===== src/rtl/dda_run_ctrl.sv =====
// Run sequencer for the posit spring-mass DDA: init, settle, step, and a decimated
// (v1, v2) sample stream with valid/ready backpressure that stalls integration.
module dda_run_ctrl #(
    parameter int N          = 16,
    parameter int SETTLE_CYC = 4,
    parameter int STEPW      = 16,
    parameter int DECW       = 8
) (
    input  logic             clk,
    input  logic             rst_n,
    input  logic             start,
    input  logic             abort,
    input  logic [STEPW-1:0] num_steps,
    input  logic [DECW-1:0]  decim,
    input  logic [N-1:0]     dda_v1,
    input  logic [N-1:0]     dda_v2,
    output logic             dda_en,
    output logic             dda_init_n,
    output logic [N-1:0]     sample_v1,
    output logic [N-1:0]     sample_v2,
    output logic [STEPW-1:0] sample_idx,
    output logic             sample_valid,
    input  logic             sample_ready,
    output logic             busy,
    output logic             done
);

    localparam int WAITW = (SETTLE_CYC > 1) ? $clog2(SETTLE_CYC) : 1;
    localparam logic [WAITW-1:0] WAIT_INIT = WAITW'(SETTLE_CYC - 1);

    typedef enum logic [2:0] {
        S_IDLE,
        S_INIT,
        S_WAIT,
        S_OUT,
        S_STEP,
        S_DONE
    } state_t;

    state_t           state_q, state_d;
    logic [STEPW-1:0] num_steps_l_q, num_steps_l_d;
    logic [DECW-1:0]  decim_l_q, decim_l_d;
    logic [STEPW-1:0] step_cnt_q, step_cnt_d;
    logic [DECW-1:0]  dec_cnt_q, dec_cnt_d;
    logic [WAITW-1:0] wait_cnt_q, wait_cnt_d;
    logic [N-1:0]     sample_v1_q, sample_v1_d;
    logic [N-1:0]     sample_v2_q, sample_v2_d;
    logic [STEPW-1:0] sample_idx_q, sample_idx_d;
    logic             last_step;

    assign last_step = (step_cnt_q == num_steps_l_q);

    always_comb begin
        state_d       = state_q;
        num_steps_l_d = num_steps_l_q;
        decim_l_d     = decim_l_q;
        step_cnt_d    = step_cnt_q;
        dec_cnt_d     = dec_cnt_q;
        wait_cnt_d    = wait_cnt_q;
        sample_v1_d   = sample_v1_q;
        sample_v2_d   = sample_v2_q;
        sample_idx_d  = sample_idx_q;

        // abort outranks every transition, including a same-cycle transfer
        if (abort && (state_q != S_IDLE)) begin
            state_d = S_IDLE;
        end else begin
            case (state_q)
                S_IDLE: begin
                    if (start) begin
                        num_steps_l_d = num_steps;
                        decim_l_d     = (decim == '0) ? DECW'(1) : decim;
                        step_cnt_d    = '0;
                        dec_cnt_d     = '0;
                        state_d       = S_INIT;
                    end
                end
                S_INIT: begin
                    wait_cnt_d = WAIT_INIT;
                    state_d    = S_WAIT;
                end
                S_WAIT: begin
                    if (wait_cnt_q != '0) begin
                        wait_cnt_d = wait_cnt_q - WAITW'(1);
                    end else if ((dec_cnt_q == '0) || last_step) begin
                        sample_v1_d  = dda_v1;
                        sample_v2_d  = dda_v2;
                        sample_idx_d = step_cnt_q;
                        state_d      = S_OUT;
                    end else begin
                        state_d = S_STEP;
                    end
                end
                S_OUT: begin
                    if (sample_ready) begin
                        state_d = last_step ? S_DONE : S_STEP;
                    end
                end
                S_STEP: begin
                    step_cnt_d = step_cnt_q + STEPW'(1);
                    dec_cnt_d  = (dec_cnt_q == decim_l_q - DECW'(1)) ? '0 : dec_cnt_q + DECW'(1);
                    wait_cnt_d = WAIT_INIT;
                    state_d    = S_WAIT;
                end
                S_DONE: begin
                    state_d = S_IDLE;
                end
                default: begin
                    state_d = S_IDLE;
                end
            endcase
        end
    end

    always_ff @(posedge clk or negedge rst_n) begin
        if (!rst_n) begin
            state_q       <= S_IDLE;
            num_steps_l_q <= '0;
            decim_l_q     <= '0;
            step_cnt_q    <= '0;
            dec_cnt_q     <= '0;
            wait_cnt_q    <= '0;
            sample_v1_q   <= '0;
            sample_v2_q   <= '0;
            sample_idx_q  <= '0;
        end else begin
            state_q       <= state_d;
            num_steps_l_q <= num_steps_l_d;
            decim_l_q     <= decim_l_d;
            step_cnt_q    <= step_cnt_d;
            dec_cnt_q     <= dec_cnt_d;
            wait_cnt_q    <= wait_cnt_d;
            sample_v1_q   <= sample_v1_d;
            sample_v2_q   <= sample_v2_d;
            sample_idx_q  <= sample_idx_d;
        end
    end

    // every control output is a pure decode of the state register
    assign dda_en       = (state_q == S_INIT) || (state_q == S_STEP);
    assign dda_init_n   = (state_q != S_INIT);
    assign sample_valid = (state_q == S_OUT);
    assign busy         = (state_q != S_IDLE);
    assign done         = (state_q == S_DONE);
    assign sample_v1    = sample_v1_q;
    assign sample_v2    = sample_v2_q;
    assign sample_idx   = sample_idx_q;

endmodule


===== config.mk =====
export PLATFORM = asap7
export DESIGN_NAME = dda_run_ctrl
export DESIGN_NICKNAME = d
export VERILOG_FILES = /design/src/rtl/dda_run_ctrl.sv
export SDC_FILE = /design/constraint.sdc
export NUM_CORES = 1
export LEC_CHECK = 0
export CAP_MARGIN = 20
export CORE_AREA = 2 2 16.9 17.1
export CORNER = BC
export DETAILED_ROUTE_END_ITERATION = 6
export DIE_AREA = 0 0 18.9 19.1
export DONT_BUFFER_PORTS = 1
export PLACE_DENSITY_LB_ADDON = 0.08
export SYNTH_ARGS = -nofsm -noshare
export SYNTH_HDL_FRONTEND = slang
export SYNTH_SLANG_ARGS = --single-unit

===== constraint.sdc =====
# times in ps, capacitances in fF
create_clock -name clk -period 540 [get_ports clk]
set_input_delay 108 -clock clk [delete_from_list [all_inputs] [get_ports clk]]
set_output_delay 108 -clock clk [all_outputs]
set_load 10 [all_outputs]

# --- After elaboration in Yosys (flattened, before gate mapping) ---
# Index checks and enable logic that the tools add are counted.
op_classes:
  addsub: 4
  n_mul: 0
  div_mod_pow: 0
  order_cmp: 0
  n_eq_ne: 13
  n_shift: 0
  n_mux: 15
  bitwise: 2
  n_reduce_logical: 16
op_table:
  columns: ["op", "count"]
  rows:
  - ["$pmux W16 S2", 1]
  - ["$mux W8", 3]
  - ["$add A16 B1 Y16 const B", 1]
  - ["$eq A16 B16 Y1", 1]
  - ["$logic_not A8 Y1", 2]
  - ["$mux W16", 1]
  - ["$pmux W8 S2", 1]
  - ["$mux W3", 5]
  - ["$pmux W3 S4", 1]
  - ["$reduce_and A3 Y1", 4]
  - ["$add A8 B1 Y8 const B", 1]
  - ["$eq A8 B8 Y1", 1]
  - ["$sub A8 B1 Y8 const B", 1]
  - ["$eq A3 B2 Y1 const B", 2]
  - ["$eq A3 B3 Y1 const B", 2]
  - ["$ne A3 B1 Y1 const B", 2]
  - ["$ne A3 B3 Y1 const B", 2]
  - ["$reduce_bool A2 Y1", 3]
  - ["$ne A2 B2 Y1 const B", 2]
  - ["$pmux W2 S2", 1]
  - ["$reduce_and A4 Y1", 1]
  - ["$eq A3 B1 Y1 const B", 1]
  - ["$logic_not A3 Y1", 1]
  - ["$reduce_bool A3 Y1", 1]
  - ["other kinds (7)", 9]
word_totals:
  ff_bits: 101
  latchBits: 0
  mem_bits_rw: 0
  romBits: 0
  output_inout_bits: 53
  word_cells: 59
  memories: 0

# --- Depth between registers and ports, before layout ---
# Gate-level depths: netlist of run 1.
depth:
  ltp_word: 6
  ltp_mapped: 9
  depth_no_buf: 6

# --- Least setup slack after synthesis of run 1 ---
# No wires, ideal clock.
synth_path:
  path_kind: "register to output"
  startpoint: "register state_q[2]"
  endpoint: "output dda_en"
  t_arrival_ps: 182.3
  required_time_ps: 432.0
  path_slack_ps: 249.7
  stages_incl_launch_ff: 5
  n_path_buf: 1
  cell_sequence: "DFFASRHQNx1 -> BUFx2 -> INVx1 -> OR3x1 -> NAND2x1"
synth_between:
  elab_chain_cells: 2
  word_cells_on_any_way: 3
  cone_classes: "eq/ne (2); reduce/logical (1)"
synth_lines:
  columns: ["item", "line", "source"]
  rows:
  - ["start: declaration", "40", "state_t state_q, state_d;"]
  - ["start signal: assignment", "127", "state_q <= state_d;"]
  - ["$eq A3 B1 Y1 or $eq A3 B3 Y1 (tied branches)", "140", "assign dda_en = (state_q == S_INIT) || (state_q == S_STEP);"]
  - ["$logic_or A1 B1 Y1 (*)", "140", null]
  - ["end: declaration", "17", "output logic dda_en,"]
# Every way passes the cells marked *; elsewhere a longest branch is shown, timed or not.

# --- Worst setup path in the final report of run 1 ---
layout_path:
  startpoint: "register state_q[1]"
  endpoint: "output dda_en"
# Same word-level chain as after synthesis.

==> results.sh, run 1 <==
export IMPL_clkTransAtPathRegs_ps=24
export IMPL_finalCritPeriodShare_pct=68.0
export IMPL_ios=114
export IMPL_syn_area_um2=76.5
export IMPL_fin_hold_ws_ps=37.4
export IMPL_worst_pin_slew_ps=178
export IMPL_die_x_um=18.9
export IMPL_rsz0062_at_grt="false"
export IMPL_vias=4819
export IMPL_synthCells=515
export IMPL_async_flop_share_pct=100
export IMPL_slew_viol_final=0
export IMPL_critical_path_endpoint_type="primary output"
export IMPL_slew_headroom_pct=44.4
export IMPL_peakVddDrop_mv=3.04
export IMPL_ys_seq_elements=101
export IMPL_rr_worst_depth=6
export IMPL_ant_nets=0
export IMPL_hp_class="in2async"
export IMPL_via_per_inst=6.79
export IMPL_netlist_top_cells_area="DFFASRHQNx1 50%, AO21x1 7.7%, OA21x2 5.3%, XNOR2x2 4.6%, INVx1 3.9%"
export IMPL_fin_crit_ps=367
export IMPL_start_util_pct=34.8
export IMPL_postCtsSetupBuffers=0
export IMPL_worstSetupPathType="reg2out"
export IMPL_fp_dieArea_um2=361
export IMPL_yosysSeqAreaShare_pct=50.1
export IMPL_drt_initial_drc_count=144
export IMPL_drv_cap=0
export IMPL_r2r_setup_slack_ps=185
export IMPL_drive_above_1_share_pct=18.7
export IMPL_synth_main_ff_cell="DFFASRHQNx1"
export IMPL_rr_startpoint="step_cnt_q[0]"
export IMPL_yosysWarningCount=1
export IMPL_diodes=0
export IMPL_gp_congestion=0.543
export IMPL_final_util_pct=38.1
export IMPL_cp_max_fo=10
export IMPL_clock_skew_final_ps=4.49
export IMPL_grt_pass1_vias=4330
export IMPL_post_place_ws_ps=194
export IMPL_regToRegEndpoint="sample_v1[2]"
export IMPL_netlist_area_leader_share_pct=50.1
export IMPL_insertion_delay_ps=51
export IMPL_fin_nets=656
export IMPL_p_leak_nw=38.3
export IMPL_placed_area_um2=81.5
export IMPL_critPathLaunchType="flop"
export IMPL_outcome="finished clean"
export IMPL_hold_buffers=0
export IMPL_rows=55
export IMPL_htree_levels=3
export IMPL_startpoint="state_q[1]"
export IMPL_routed_wl_um=1700
export IMPL_fin_area_um2=83.7
export IMPL_max_freq_mhz=2720
export IMPL_syn_avg_cell_area_um2=0.148
export IMPL_wl_per_cell_um=2.39
export IMPL_grt_pass1_wl_um=2560
export IMPL_setup_violations=0
export IMPL_grt_usage_pct=5.59
export IMPL_hold_violations=0
export IMPL_grt_max_degree=102
export IMPL_fillers=1110
export IMPL_remaining_drc_errors=0
export IMPL_arrival_ps=259
export IMPL_clkSinkCount=101
export IMPL_numCtsBuffers=9
export IMPL_synth_area_leader_cell="DFFASRHQNx1"
export IMPL_syn2layout_area_growth_pct=9.48
export IMPL_dr_pass1_iters=4
export IMPL_cts_tree="done"
export IMPL_die_y_um=19.1
export IMPL_io_buffers=0
export IMPL_place_hpwl_um=1210
export IMPL_post_cts_resized=0
export IMPL_core_area_um2=220
export IMPL_yosys_cell_types_count=33
export IMPL_setup_slack_ps=173
export IMPL_synth_common_cells="101 x DFFASRHQNx1, 68 x INVx1, 67 x AO21x1, 40 x OA21x2, 30 x NOR2x1"
export IMPL_power_per_cell_area_mw_per_mm2=15500
export IMPL_clockBufferDepth=2
export IMPL_cts_root_buf="BUFx4"
export IMPL_cp_data_required_time_ps=432
export IMPL_grt_overflow=0
export IMPL_synth_most_common_cell="DFFASRHQNx1"
export IMPL_tns_ps=0
## per-stage QoR
stage | std cells | power, mW
after CTS | 710 | 1.31
final | 710 | 1.30
after detailed placement | 694 | 1.12
after global placement | 694 | 1.12
after global routing | 710 | 1.34
after floorplan | 615 | 1.08
## flip-flops by register name (all words and copies together) (netlist names)
signal	flops
step_cnt_q	16
dec_cnt_q	8
num_steps_l_q	16
sample_idx	16
sample_v1	16
wait_cnt_q	2
decim_l_q	8
sample_v2	16
state_q	3
## cell usage in the layout, fill, tap and decap left out, types with 15 or more instances in the layout
cell type,n
AND3x1,28
AO21x1,67
AOI21x1,15
DFFASRHQNx1,101
INVx1,68
NAND2x1,18
NOR2x1,30
OA21x2,40
OR3x1,15
TIEHIx1,101
XNOR2x2,22
## where the power goes
part / switching, mW / internal [mW] / leakage [nW]
clock network: 0.105 / 0.0842 / 1.71
logic: 0.419 / 0.235 / 25.5
registers: 0.0769 / 0.378 / 11.1
## per-layer routing
metal	part of all wire (%)	GRT usage, %	up-vias	routed length (um)
M6	0	0	0	0
M4	11	2.74	51	185
M1	-	-	1771	-
M2	43	13.4	2741	727
M7	0	0	-	0
M3	42	9.48	256	706
M5	4.5	2.11	0	77
## worst max path at each step
stage / end / cells after the start / slack (ps)
floorplan: dda_en / 4 / 250
global route: dda_en / 3 / 162
finish: dda_en / 3 / 173
detailed placement: sample_v1[15] / 6 / 194
CTS: dda_en / 3 / 168
global placement: sample_v1[14] / 6 / 198
## area by class of cell
class	instances	area, um2	share of cell area, %
Tie cell	101	4.42	5.28
Sequential cell	101	38.3	45.7
Clock buffer	12	1.62	1.93
Timing Repair Buffer	1	0.0875	0.104
Inverter	68	2.97	3.55
Multi-Input combinational cell	313	32.5	38.8
Tap cell	110	3.21	3.83
Clock inverter	4	0.642	0.766
## kinds of logic (layout without fill, tap and decap cells)
family	Yosys count	count (layout)	share of synthesized area (%)
DFF	101	101	50.1
AOI/OAI and AO/OA	151	151	20.0
xor gates and xnor gates	32	32	6.75
and+or+nand+nor	130	130	15.7
other	1	101	0.0572
buffers and inverters	100	85	7.40
## worst max-delay path: stages, from the launching register on
cell and delay [ps]:
DFFASRHQNx1 67, INVx1 28, OR3x1 53, NAND2x1 56
Note: power is estimated with default switching activity, not from simulation.
==> inputs of run 2 (changes only) <==
ABC_AREA = 1   (was default)
CORE_AREA = 2 2 18.2 18.4   (was 2 2 16.9 17.1)
DIE_AREA = 0 0 20.2 20.4   (was 0 0 18.9 19.1)
clock period = 345 ps   (was 540 ps; I/O delays follow)
==> results.sh, run 2 <==
export IMPL_grt_usage_pct=5.52
export IMPL_place_hpwl_um=1420
export IMPL_cp_max_fo=5
export IMPL_io_buffers=0
export IMPL_syn_area_um2=90.2
export IMPL_critPathLaunchType="flop"
export IMPL_grt_pass1_wl_um=2860
export IMPL_htree_levels=3
export IMPL_syn2layout_area_growth_pct=8.38
export IMPL_ant_nets=0
export IMPL_synth_main_ff_cell="DFFASRHQNx1"
export IMPL_arrival_ps=238
export IMPL_tns_ps=0
export IMPL_clkTransAtPathRegs_ps=27
export IMPL_start_util_pct=34.5
export IMPL_clkSinkCount=101
export IMPL_setup_slack_ps=38.1
export IMPL_ios=114
export IMPL_clock_skew_final_ps=4.35
export IMPL_peakVddDrop_mv=5.36
export IMPL_ys_seq_elements=101
export IMPL_rsz0062_at_grt="false"
export IMPL_drive_above_1_share_pct=11.6
export IMPL_r2r_setup_slack_ps=75
export IMPL_remaining_drc_errors=0
export IMPL_grt_overflow=0
export IMPL_busiest_layer="M2"
export IMPL_grt_pass1_vias=4927
export IMPL_grt_util_m2_pct=12.2
export IMPL_cts_root_buf="BUFx4"
export IMPL_insertion_delay_ps=51
export IMPL_fin_crit_ps=307
export IMPL_synthCells=627
export IMPL_gp_congestion=0.562
export IMPL_dr_pass1_iters=3
export IMPL_async_flop_share_pct=100
export IMPL_post_place_ws_ps=77.5
export IMPL_cp_data_required_time_ps=276
export IMPL_finalCritPeriodShare_pct=89.0
export IMPL_final_common_cell="INVx1"
export IMPL_hp_class="in2async"
export IMPL_netlist_area_leader_share_pct=42.5
export IMPL_synth_area_leader_cell="DFFASRHQNx1"
export IMPL_diodes=0
export IMPL_rows=60
export IMPL_drt_initial_drc_count=106
export IMPL_critical_path_top_delay_family="simple AND/OR/NAND/NOR gates"
export IMPL_final_cell_mix="103 x INVx1, 101 x DFFASRHQNx1, 101 x TIEHIx1"
export IMPL_yosys_cell_types_count=33
export IMPL_netlist_top_cells_area="DFFASRHQNx1 42%, NAND2x1 9.4%, NAND3x1 9.2%, OAI21x1 8.3%, INVx1 5.0%"
export IMPL_setup_violations=0
export IMPL_yosysWarningCount=1
export IMPL_drv_cap=0
export IMPL_p_total_mw=1.67
export IMPL_yosysSeqAreaShare_pct=42.5
export IMPL_die_x_um=20.2
export IMPL_worstSetupPathType="reg2out"
export IMPL_power_per_cell_area_mw_per_mm2=17100
export IMPL_syn_avg_cell_area_um2=0.144
export IMPL_numCtsBuffers=9
export IMPL_synth_most_common_cell="INVx1"
export IMPL_slew_viol_final=0
export IMPL_fin_cells=843
export IMPL_worst_pin_slew_ps=120
export IMPL_dpl_cell_count=825
export IMPL_critical_path_endpoint_type="primary output"
export IMPL_fp_dieArea_um2=412
export IMPL_via_per_inst=6.43
export IMPL_grtUsagem4_pct=2.53
export IMPL_slew_headroom_pct=62.5
export IMPL_cp_slowest_cell="NAND2x1"
export IMPL_cp_slowest_stage_delay_ps=60
export IMPL_wl_per_cell_um=2.26
export IMPL_cts_tree="done"
export IMPL_routed_wl_um=1900
export IMPL_core_area_um2=262
export IMPL_die_y_um=20.4
export IMPL_outcome="finished clean"
export IMPL_grt_max_degree=93
export IMPL_vias=5420
export IMPL_path_cells="INVx1, OR3x1, NAND2x1"
export IMPL_p_leak_nw=45.2
export IMPL_hold_violations=0
export IMPL_fin_nets=779
export IMPL_clockBufferDepth=2
export IMPL_max_freq_mhz=3260
export IMPL_use_m3_pct=10.2
export IMPL_critPathBufInv=1
export IMPL_synth_common_cells="103 x INVx1, 101 x DFFASRHQNx1, 97 x NAND2x1, 64 x OAI21x1, 52 x NAND3x1"
run 2: changes by cell type in the layout (fill, tap and decap cells not counted), sizes merged, moves of 14 or more:
cell,change
AND3,-14
AO21,-35
INV,+38
NAND2,+78
NAND3,+53
NOR2,+22
OA21,-35
OAI21,+52
XNOR2,-17
XOR2,+16
run 2: final timing paths:
check                               start           endpoint  cells past startpoint
min in group clk            num_steps[14]  num_steps_l_q[14]                      1
setup / recovery               state_q[1]             dda_en                      3
setup reg to reg            step_cnt_q[9]      sample_v1[15]                      9
hold reg to reg            step_cnt_q[14]     step_cnt_q[14]                      1
hold / removal                      rst_n       sample_v1[7]                      0
max in group asynchronous           rst_n   num_steps_l_q[1]                      1
run 2: area by class of cell:
| cell class | instances | area [um2] |
|---|---|---|
| Multi-Input combinational cell | 389 | 43.5 |
| Clock inverter | 6 | 1.04 |
| Clock buffer | 10 | 1.15 |
| Sequential cell | 101 | 38.3 |
| Fill cell | 1315 | 164 |
| Tap cell | 120 | 3.50 |
| Inverter | 105 | 4.62 |
| Tie cell | 101 | 4.42 |
| Timing Repair Buffer | 11 | 1.17 |
run 2: stage by stage:
stage          utilization [%]  cell area (um2)  hold WS [ps]
6_report                  37.4             97.7          6.82
5_1_grt                   37.4             97.7          3.82
4_1_cts                   37.3             97.6         0.693
3_5_place_dp              36.5             95.4          46.9
3_3_place_gp              36.5             95.4          46.8
2_1_floorplan                -             94.5          43.0
run 2: what timing repair did:
action,in CTS,in global routing
gates resized for setup,0,0
hold buffers,1,1
setup buffers,0,0
endpoints found under the setup margin,0,0
hold endpoints to repair,10,5
run 2: layer usage:
| metal | routed length (um) | vias up |
|---|---|---|
| M1 | - | 2043 |
| M2 | 756 | 3073 |
| M3 | 838 | 230 |
| M4 | 195 | 74 |
| M5 | 114 | 0 |
| M6 | 0 | 0 |
| M7 | 0 | - |
run 2: kinds of logic after synthesis:
| logic type | Yosys count | synth area share, % |
|---|---|---|
| other | 1 | 0.0485 |
| buffers and inverters | 136 | 9.28 |
| AOI/OAI and AO/OA | 121 | 14.7 |
| and+or+nand+nor | 237 | 28.0 |
| DFF | 101 | 42.5 |
| xor gates and xnor gates | 31 | 5.51 |
run 2: power by group:
part | internal (mW) | total [mW] | switching [mW]
clock | 0.0975 | 0.270 | 0.172
sequential | 0.442 | 0.533 | 0.0906
combinational | 0.304 | 0.871 | 0.567
